===== config.mk =====
export PLATFORM = asap7
export DESIGN_NAME = bus_arbiter_rr
export DESIGN_NICKNAME = d
export VERILOG_FILES = /design/src/rtl/bus_arbiter_rr.sv
export SDC_FILE = /design/constraint.sdc
export NUM_CORES = 1
export LEC_CHECK = 0
export BUFFER_PORTS_ARGS = -buffer_cell BUFx2_ASAP7_75t_R
export CAP_MARGIN = 20
export CORE_AREA = 1 1 13.6 13.8
export CORNER = BC
export CTS_BUF_LIST = BUFx4_ASAP7_75t_R BUFx8_ASAP7_75t_R BUFx16f_ASAP7_75t_R
export DETAILED_ROUTE_END_ITERATION = 10
export DIE_AREA = 0 0 14.6 14.8
export PLACE_DENSITY_LB_ADDON = 0.25
export SYNTH_ARGS = -nofsm -noshare
export SYNTH_HDL_FRONTEND = slang
export SYNTH_SLANG_ARGS = --single-unit

===== constraint.sdc =====
# times in ps, capacitances in fF
create_clock -name clk -period 750 [get_ports clk]
set_input_delay 187.5 -clock clk [delete_from_list [all_inputs] [get_ports clk]]
set_output_delay 187.5 -clock clk [all_outputs]
set_load 1 [all_outputs]

===== src/rtl/bus_arbiter_rr.sv =====
// -----------------------------------------------------------------------------
// bus_arbiter_rr
//   Round-robin arbiter that shares one Avalon-MM slave port among
//   NUM_MASTERS masters. The owner is picked combinationally in IDLE (zero
//   cycle grant latency) and frozen in BUSY while the slave stalls.
//
//   Handshake: a master's command is accepted by the slave on a rising clk
//   edge where it is the owner (grant bit high) and its m_waitrequest is 0;
//   m_waitrequest of the owner mirrors avl_waitrequest, all other masters see 1.
//
// Parameters
//   NUM_MASTERS  number of masters (2..8)
//   ADDR_W       address width (data is 32 bits, byteenable 4 bits)
//
// Ports
//   clk, rst_n          rising-edge clock, asynchronous active-low reset
//   m_read/m_write      per-master command requests (master i at bit i)
//   m_address           per-master address, master i at slice i*ADDR_W
//   m_writedata         per-master write data, master i at slice i*32
//   m_byteenable        per-master byte enables, master i at slice i*4
//   m_waitrequest       per-master stall
//   m_readdata          slave read data broadcast to all masters
//   avl_*               slave-side command / address / data / stall
//   grant               one-hot current owner, zero when idle
//   state_dbg           FSM state (0 = IDLE, 1 = BUSY) for observation
//
// Configuration
//   BUS_ARBITER_RR_PRIO0_EN  when defined, master 0 wins every IDLE
//                            arbitration in which it requests.
// -----------------------------------------------------------------------------
module bus_arbiter_rr #(
    parameter int NUM_MASTERS = 4,
    parameter int ADDR_W      = 32
) (
    input  logic                          clk,
    input  logic                          rst_n,
    input  logic [NUM_MASTERS-1:0]        m_read,
    input  logic [NUM_MASTERS-1:0]        m_write,
    input  logic [NUM_MASTERS*ADDR_W-1:0] m_address,
    input  logic [NUM_MASTERS*32-1:0]     m_writedata,
    input  logic [NUM_MASTERS*4-1:0]      m_byteenable,
    output logic [NUM_MASTERS-1:0]        m_waitrequest,
    output logic [31:0]                   m_readdata,
    output logic                          avl_read,
    output logic                          avl_write,
    output logic [ADDR_W-1:0]             avl_address,
    output logic [31:0]                   avl_writedata,
    output logic [3:0]                    avl_byteenable,
    input  logic [31:0]                   avl_readdata,
    input  logic                          avl_waitrequest,
    output logic [NUM_MASTERS-1:0]        grant,
    output logic                          state_dbg
);

    localparam int IDX_W = (NUM_MASTERS > 1) ? $clog2(NUM_MASTERS) : 1;

    typedef enum logic {
        IDLE = 1'b0,
        BUSY = 1'b1
    } state_t;

    state_t           state, state_nx;
    logic [IDX_W-1:0] last_owner, last_owner_nx;
    logic [IDX_W-1:0] busy_owner, busy_owner_nx;
    logic [IDX_W-1:0] pick;
    logic             pick_found;
    logic [IDX_W-1:0] owner;
    logic             owner_valid;
    logic [NUM_MASTERS-1:0] req;
    int               idx;

    assign req        = m_read | m_write;
    assign m_readdata = avl_readdata;
    assign state_dbg  = state;

    // Round-robin search starting after the last owner that completed.
    always_comb begin
        pick       = last_owner;
        pick_found = 1'b0;
        idx        = 0;
        for (int k = 1; k <= NUM_MASTERS; k++) begin
            idx = (int'(last_owner) + k) % NUM_MASTERS;
            if (!pick_found && req[IDX_W'(idx)]) begin
                pick       = IDX_W'(idx);
                pick_found = 1'b1;
            end
        end
`ifdef BUS_ARBITER_RR_PRIO0_EN
        // Instruction fetch master overrides the rotation whenever it asks.
        if (req[0]) begin
            pick       = '0;
            pick_found = 1'b1;
        end
`endif
    end

    // Owner selection, slave-side mux, and next-state logic.
    always_comb begin
        owner          = pick;
        owner_valid    = pick_found;
        grant          = '0;
        m_waitrequest  = '1;
        avl_read       = 1'b0;
        avl_write      = 1'b0;
        avl_address    = '0;
        avl_writedata  = '0;
        avl_byteenable = '0;
        state_nx       = state;
        last_owner_nx  = last_owner;
        busy_owner_nx  = busy_owner;

        if (state == BUSY) begin
            // Frozen owner; if it drops its request the transfer is abandoned.
            owner       = busy_owner;
            owner_valid = req[busy_owner];
        end
        // Keep the slave side quiet while reset is held, even with requests up.
        owner_valid = owner_valid & rst_n;

        if (owner_valid) begin
            grant[owner]         = 1'b1;
            m_waitrequest[owner] = avl_waitrequest;
            avl_write            = m_write[owner];
            // A simultaneous read and write forwards only the write.
            avl_read             = m_read[owner] & ~m_write[owner];
            avl_address          = m_address[owner*ADDR_W +: ADDR_W];
            avl_writedata        = m_writedata[owner*32 +: 32];
            avl_byteenable       = m_byteenable[owner*4 +: 4];
        end

        case (state)
            IDLE: begin
                if (owner_valid) begin
                    if (avl_waitrequest) begin
                        state_nx      = BUSY;
                        busy_owner_nx = owner;
                    end else begin
                        last_owner_nx = owner;
                    end
                end
            end
            BUSY: begin
                if (!owner_valid) begin
                    state_nx = IDLE;
                end else if (!avl_waitrequest) begin
                    state_nx      = IDLE;
                    last_owner_nx = owner;
                end
            end
            default: state_nx = IDLE;
        endcase
    end

    always_ff @(posedge clk or negedge rst_n) begin
        if (!rst_n) begin
            state      <= IDLE;
            last_owner <= IDX_W'(NUM_MASTERS - 1);
            busy_owner <= '0;
        end else begin
            state      <= state_nx;
            last_owner <= last_owner_nx;
            busy_owner <= busy_owner_nx;
        end
    end

endmodule


# --- After elaboration in Yosys (flattened, before gate mapping) ---
# Index checks and enable logic that the tools add are counted.
totals:
  register_bits: 5
  input_bits: 315
  output_inout_bits: 111
  wordCells: 75
classes:
  addsub: 4
  magnitude_cmp: 7
  shift: 3
  muxes: 41
  n_bitwise: 8
  reduce_logical: 9
ops:
  columns: ["cell", "count"]
  rows:
  - ["variable part select 128 x 8 -> 32 bit", 2]
  - ["2-to-1 mux 32 bit", 2]
  - ["2-to-1 mux 1 bit", 21]
  - ["less-than comparator 2 x 4 -> 1 bit (second input constant)", 4]
  - ["variable part select 16 x 5 -> 4 bit", 1]
  - ["binary-select mux 1 bit (select 2 bit)", 7]
  - ["2-to-1 mux 2 bit", 7]
  - ["2-to-1 mux 4 bit", 3]
  - ["bitwise OR 4 bit", 2]
  - ["less-than comparator 2 x 3 -> 1 bit (second input constant)", 2]
  - ["adder 2 x 1 -> 2 bit (second input constant)", 2]
  - ["adder 2 bit (second input constant)", 2]
  - ["logical AND 1 bit", 4]
  - ["NOT 4 bit", 1]
  - ["zero test 1 bit", 3]
  - ["NOT 1 bit", 3]
  - ["AND reduction 3 bit", 1]
  - ["bitwise AND 1 bit", 2]
  - ["demux 1 bit (select 2 bit)", 1]
  - ["greater-or-equal comparator 2 x 1 -> 1 bit (second input constant)", 1]
  - ["AND reduction 2 bit", 1]

# --- Longest topological paths before layout ---
# Gate-level depths: netlist of the first run.
depth:
  word_depth: 22
  depth_mapped: 10
  mapped_depth_nobuf: 6

# --- Worst setup path after synthesis of the first run ---
# Ideal clock, no wire load.
synth_path:
  path_kind: "input to output"
  start: "input port m_read[3]"
  end: "output port avl_address[11]"
  t_arrival_ps: 353.5
  required_ps: 562.5
  path_slack_ps: 209.0
  cell_stages: 9
  path_buffers: 3
  path_cell_list: "OR4x1 -> OA21x2 -> AO21x1 -> OA21x2 -> BUFx6f -> AND2x4 -> BUFx12f -> BUFx12f -> AO22x2"
synth_via:
  elab_chain_cells: 17
  word_cells_on_any_way: 34
  cone_classes: "shift (1); mux (25); bitwise (2); reduce/logical (6)"
synth_rtl:
  columns: ["element", "line", "text"]
  rows:
  - ["from (decl)", "37", "input logic [NUM_MASTERS-1:0] m_read,"]
  - ["bitwise OR 4 bit (*)", "72", "assign req = m_read | m_write;"]
  - ["binary-select mux 1 bit (select 2 bit)", "83", "if (!pick_found && req[IDX_W'(idx)]) begin"]
  - ["2-to-1 mux 1 bit (not written as such) (2 in a row)", "83", null]
  - ["2-to-1 mux 1 bit", "83", null]
  - ["zero test 1 bit", "83", null]
  - ["logical AND 1 bit", "83", null]
  - ["2-to-1 mux 1 bit", "83", null]
  - ["zero test 1 bit", "83", null]
  - ["logical AND 1 bit", "83", null]
  - ["2-to-1 mux 1 bit", "83", null]
  - ["zero test 1 bit", "83", null]
  - ["logical AND 1 bit", "83", null]
  - ["2-to-1 mux 2 bit / 2-to-1 mux 1 bit (equally long branches)", "83", null]
  - ["2-to-1 mux 2 bit / 2-to-1 mux 1 bit (equally long branches)", "112", "if (state == BUSY) begin"]
  - ["variable part select 128 x 8 -> 32 bit / bitwise AND 1 bit (equally long branches)", "126, 118", null]
  - ["2-to-1 mux 32 bit (*)", "120", "if (owner_valid) begin"]
  - ["to (decl)", "46", "output logic [ADDR_W-1:0] avl_address,"]
# Mark *: on every way between the ends. The rest lies on a longest branch, timed or not. The select of a mux whose other input is x is not followed.

# --- Worst setup path after layout of the first run ---
layout_path:
  start: "input port m_write[2]"
  end: "output port avl_address[26]"
layout_via:
  elab_chain_cells: 17
  word_cells_on_any_way: 34
  cone_classes: "shift (1); mux (25); bitwise (2); reduce/logical (6)"
layout_rtl:
  columns: ["element", "line", "text"]
  rows:
  - ["from (decl)", "38", "input logic [NUM_MASTERS-1:0] m_write,"]
  - ["bitwise OR 4 bit (*)", "72", null]
  - ["binary-select mux 1 bit (select 2 bit)", "83", null]
  - ["2-to-1 mux 1 bit (not written as such) (2 in a row)", "83", null]
  - ["2-to-1 mux 1 bit", "83", null]
  - ["zero test 1 bit", "83", null]
  - ["logical AND 1 bit", "83", null]
  - ["2-to-1 mux 1 bit", "83", null]
  - ["zero test 1 bit", "83", null]
  - ["logical AND 1 bit", "83", null]
  - ["2-to-1 mux 1 bit", "83", null]
  - ["zero test 1 bit", "83", null]
  - ["logical AND 1 bit", "83", null]
  - ["2-to-1 mux 2 bit / 2-to-1 mux 1 bit (equally long branches)", "83", null]
  - ["2-to-1 mux 2 bit / 2-to-1 mux 1 bit (equally long branches)", "112", null]
  - ["variable part select 128 x 8 -> 32 bit / bitwise AND 1 bit (equally long branches)", "126, 118", null]
  - ["2-to-1 mux 32 bit (*)", "120", null]
# Marks and branches as above.

==> results.cfg, run 1 <==
[cells_and_area]
syn2layout_area_growth_pct = 40.76
drive_above_1_share = 0.6878
final_cell_mix = BUFx2, AO21x1, OA211x2, AO22x1, AO22x2
utilization = 0.4757
mostFrequentLayoutCell = BUFx2
finalNetCount = 1104
antenna_cells = 0

[detailed_routing]
dr.pass1.iters = 4
wl_m2_um = 739
wl_m4_um = 339
routedWlPerCell_um = 2.608
viasPerCell = 8.014
num_vias = 7068
drc_errors = 0
postRouteAntennaNets = 0
drt_iter0_drc = 316
wl_um = 2300
wl_m3_um = 965

[synth]
ys_ff_latch = 5
ys_seq_area_frac = 0.03528
postSynthCellCount = 521
synth_cell_types = 30
synthesis.area_um2 = 53.73
postSynthAreaPerCell_um2 = 0.1031
synth_ff_type = DFFASRHQNx1
synthArstFlopShare = 1.000
synth_warnings = 1

[floorplan]
coreArea_um2 = 159.0
fp.dieW_um = 14.60
start_util = 0.3379
rows = 47
boundaryPins = 426
die_height_um = 14.80
dieArea_um2 = 216.1

[clocking]
numCtsBuffers = 3
cts.sinks = 5
root_buffer = BUFx4
ctsHoldBuffers = 0
post_cts.repair.setup_buffers = 0
cts_resized = 0
clk_pin_slew_worst_paths_ps = 8
htree_levels = 1
cts_max_path_buffers = 2
clk_latency_ps = 33
cts_tree = done

[timing]
fin_setup_tns_ps = 0
tightest_slew_ps = 415.5
finalMaxSlewViolations = 94
fmax_mhz = 1381
setup_viol = 0
period_needed_ps = 724.0
post-route-period-util = 0.9653
finClkSkew_ps = 0.6028
rsz0062_at_grt = no
hold_slack_ps = 56.94
final_hold_viol_count = 0
max_slew_margin = -0.2985

[pwr]
max-vdd-ir-drop_mv = 2.623
power.leakage_nw = 42.59
power_per_cell_area_mw_per_mm2 = 7498
power_mw = 0.5671

[worst_setup_path]
timing_worst_setup_path_type = in2out
cp.required_ps = 563
crit_fanout = 139
critPathArrivalTime_ps = 536
r2r_slack_ps = 448
end_kind = output port
start_kind = input port

[grt]
grt_max_degree = 140
grt-ovfl-total = 0
track_usage = 0.1178
grt_pass1_vias = 6455
grt_pass1_wl_um = 3327

[placed_design]
place_hpwl_um = 1724
portBuffers = 361
gp_congestion = 0.5932

[run_status]
status = complete, but fails checks
violations = max-slew violations

[worst_hold_path]
hp-class = reg2reg

[flow_run]
cap_viol_max_count = 0
## logic make-up after synthesis
kind of cell    share of synthesized area
flops                             0.03528
buf+inv                            0.1626
simple gates                      0.06024
compound gates                     0.7411
other cells                     0.0008141
## flip-flops by register name, indices dropped and copies added (netlist names)
signal      flops
last_owner      2
busy_owner      2
state_dbg       1
## critical path, cell delays in order
cell	delay, ps
BUFx2	13
OR2x4	21
OAI22x1	10
AO21x2	22
BUFx6f	20
OA211x2	79
AO21x1	20
AO22x1	19
BUFx2	15
## metrics by stage
stage | worst slack [ps] | area (um2) | cells
6_report | 26.04 | 75.63 | 882
5_1_grt | 71.44 | 75.63 | 882
4_1_cts | 88.68 | 75.63 | 882
3_5_place_dp | 88.78 | 75.22 | 878
3_3_place_gp | 92.63 | 75.22 | 878
2_1_floorplan | 209.0 | 53.90 | 525
## layer usage
layer | part of all wire | track usage | up-vias
M1 | - | - | 2572
M2 | 0.32 | 0.2548 | 3527
M7 | 0 | 0 | -
M5 | 0.10 | 0.05592 | 34
M4 | 0.15 | 0.04725 | 255
M3 | 0.42 | 0.2141 | 680
M6 | 0.0070 | 0.009558 | 0
## report_power, final
group	switching [mW]	internal, mW
sequential	0.00646	0.0144
clock	0.00408	0.0126
combinational	0.242	0.287
## cell type report
class                      instances  area, um2
clock buffer                       4     0.4082
timing repair buffer             367      26.96
multi-input combinational        401      43.13
tap                               94      2.741
fill                             897      83.35
sequential                         5      1.895
tie                                5     0.2187
inverter                           6     0.2770
## Yosys cell counts (5+ instances only)
cell type      n  share of area
NAND2x1        7          0.011
OA21x2         7          0.013
AND3x1         6         0.0098
INVx1          5         0.0041
AO22x2        10          0.027
NOR2x1         5         0.0081
OA211x2      139           0.30
BUFx2        102           0.14
OAI21x1        5          0.011
AO21x1       144           0.23
DFFASRHQNx1    5          0.035
AO22x1        59           0.14
## worst paths after layout
kind / from / to / cells past startpoint
min in group asynchronous: rst_n / state_dbg / 1
hold / removal: last_owner[0] / last_owner[0] / 2
max in group asynchronous: rst_n / last_owner[1] / 1
setup reg to reg: last_owner[0] / last_owner[0] / 7
hold reg to reg: last_owner[0] / last_owner[0] / 2
setup / recovery: m_write[2] / avl_address[26] / 9
Power figures use the tool's default switching activity.
==> inputs of run 2 (changes only) <==
CELL_PAD_IN_SITES_DETAIL_PLACEMENT = 0   (was unset)
CELL_PAD_IN_SITES_GLOBAL_PLACEMENT = 1   (was unset)
CORE_AREA = unset   (was 1 1 13.6 13.8)
CORE_UTILIZATION = 27   (was unset)
DIE_AREA = unset   (was 0 0 14.6 14.8)
HOLD_SLACK_MARGIN = 5.0   (was unset)
RECOVER_POWER = 100   (was unset)
==> run 2 against run 1 <==
  * The run now ends clean
  * Sequential share of layout area barely moved
  * Highest routed layer unchanged
  * Clock power about the same
  * Combinational power is essentially flat
  * Setup slack better by 18 ps
  * Clock skew is 0.22 ps higher
  * Core utilization fell by 8.4 points
  * Non-clock buffer count down 1
  * Final area is essentially flat
  * Routed wire length increased by 2.6%
  * Total power grew 0.37%
  * Via count fell by 1.8%
==> results.cfg, run 2 (same netlist as run 1, synthesis figures left out) <==
[run_status]
status = finished clean

[clocking]
ctsHoldBuffers = 0
post_cts.repair.setup_buffers = 0
cts_max_path_buffers = 2
root_buffer = BUFx4
htree_levels = 1
cts_tree = done
cts_resized = 0
cts.sinks = 5
clk_pin_slew_worst_paths_ps = 9
numCtsBuffers = 3
clk_latency_ps = 33

[detailed_routing]
num_vias = 6941
drc_errors = 0
dr.pass1.iters = 4
wl_m2_um = 789
drt_iter0_drc = 201
wl_m3_um = 955
wl_m4_um = 321
viasPerCell = 7.808
routedWlPerCell_um = 2.655
postRouteAntennaNets = 0
wl_um = 2360

[cells_and_area]
mostFrequentLayoutCell = BUFx2
multi_input_area_um2 = 43.10
layout.cells.non_filler = 889
ff_latch_area_um2 = 1.895
antenna_cells = 0
postLayoutCellArea_um2 = 75.70
syn2layout_area_growth_pct = 40.90
final_cell_mix = BUFx2, AO21x1, OA211x2, AO22x1, AO22x2
finalNetCount = 1103
utilization = 0.3916
drive_above_1_share = 0.6836
fillCellCount = 1049

[timing]
setup_viol = 0
finClkSkew_ps = 0.8215
tightest_slew_ps = 292.4
rsz0062_at_grt = no
max_slew_margin = 0.08636
post-route-period-util = 0.9417
period_needed_ps = 706.3
final_hold_viol_count = 0
fmax_mhz = 1416
finalMaxSlewViolations = 0
fin_setup_tns_ps = 0

[floorplan]
dieArea_um2 = 259.4
rows = 51
boundaryPins = 426
die_height_um = 16.11
coreArea_um2 = 193.3
fp.dieW_um = 16.11
start_util = 0.2779

[worst_setup_path]
critical_path.reg2reg.endpoint = last_owner[0]
crit_fanout = 126
critPathArrivalTime_ps = 519
start_kind = input port
rr_startpoint = state_dbg
r2r_cells = 6
cp.required_ps = 563
end_kind = output port
r2r_slack_ps = 439
timing_worst_setup_path_type = in2out

[pwr]
sw_frac_of_total = 0.4408
pwr-share-comb = 0.934
clkPwrFrac = 0.029
switchingPower_mw = 0.2509
max-vdd-ir-drop_mv = 2.475
power.leakage_nw = 42.43
power.share.sequential = 0.037
power_per_cell_area_mw_per_mm2 = 7519
power.internal_mw = 0.3183

[placed_design]
place_hpwl_um = 1762
portBuffers = 361
gp_congestion = 0.5784
place_area_um2 = 75.42
dp.cells = 885

[worst_hold_path]
hp-class = reg2reg
hp-start = last_owner[0]
hold_path_end = last_owner[0]
worstHoldPathCells = 2

[grt]
grt_pass1_wl_um = 3441
grt_pass1_vias = 6297
track_usage = 0.1005
grt_max_degree = 141
grt-ovfl-total = 0

[flow_run]
cap_viol_max_count = 0
-- run 2: routing by layer --
| metal | share of wire | up-vias | GRT usage |
|---|---|---|---|
| M6 | 0.0038 | 0 | 0.004589 |
| M4 | 0.14 | 268 | 0.04230 |
| M2 | 0.33 | 3490 | 0.2186 |
| M7 | 0 | - | 0 |
| M1 | - | 2570 | - |
| M3 | 0.40 | 587 | 0.1714 |
| M5 | 0.12 | 26 | 0.06366 |
-- run 2: cell type report --
type | count | area share
clock buffers | 4 | 0.005393
repair buffers | 366 | 0.3546
inverters | 6 | 0.003467
well taps | 102 | 0.03929
tie cells | 5 | 0.002889
multi-input cells | 401 | 0.5693
flip-flops and latches | 5 | 0.02504
-- run 2: worst max-delay path by stage --
| stage | start | endpoint | slack [ps] |
|---|---|---|---|
| after floorplan | m_read[3] | avl_address[11] | 209 |
| after global placement | m_write[3] | avl_writedata[13] | 125 |
| after detailed placement | m_write[3] | avl_writedata[13] | 118 |
| after CTS | m_write[3] | avl_writedata[13] | 118 |
| after global routing | m_write[2] | avl_address[12] | 47 |
| final | m_write[2] | avl_writedata[5] | 44 |
-- run 2: power groups by stage --
stage	clock [mW]	sequential, mW	combinational, mW
final	0.0168	0.0209	0.531
after global routing	0.0171	0.0212	0.553
after CTS	0.0168	0.0209	0.523
after detailed placement	0	0.0210	0.522
after global placement	0	0.0210	0.520
after floorplan	0	0.0193	0.425
-- run 2: metrics by stage --
step | power, mW | setup WS (ps) | hold slack (ps)
finish | 0.5692 | 43.74 | 56.86
global route | 0.5912 | 46.61 | 57.80
CTS | 0.5606 | 118.3 | 56.57
detailed placement | 0.5427 | 118.4 | 56.27
global placement | 0.5414 | 124.6 | 56.57
floorplan | 0.4441 | 209.0 | 51.19
-- run 2: worst max-delay path, stage by stage --
cell and delay [ps]:
BUFx2 12, OR2x4 21, OAI22x1 10, AO21x1 43
BUFx6f 34, OA211x2 64, AO21x1 19, AO22x1 21
BUFx2 15
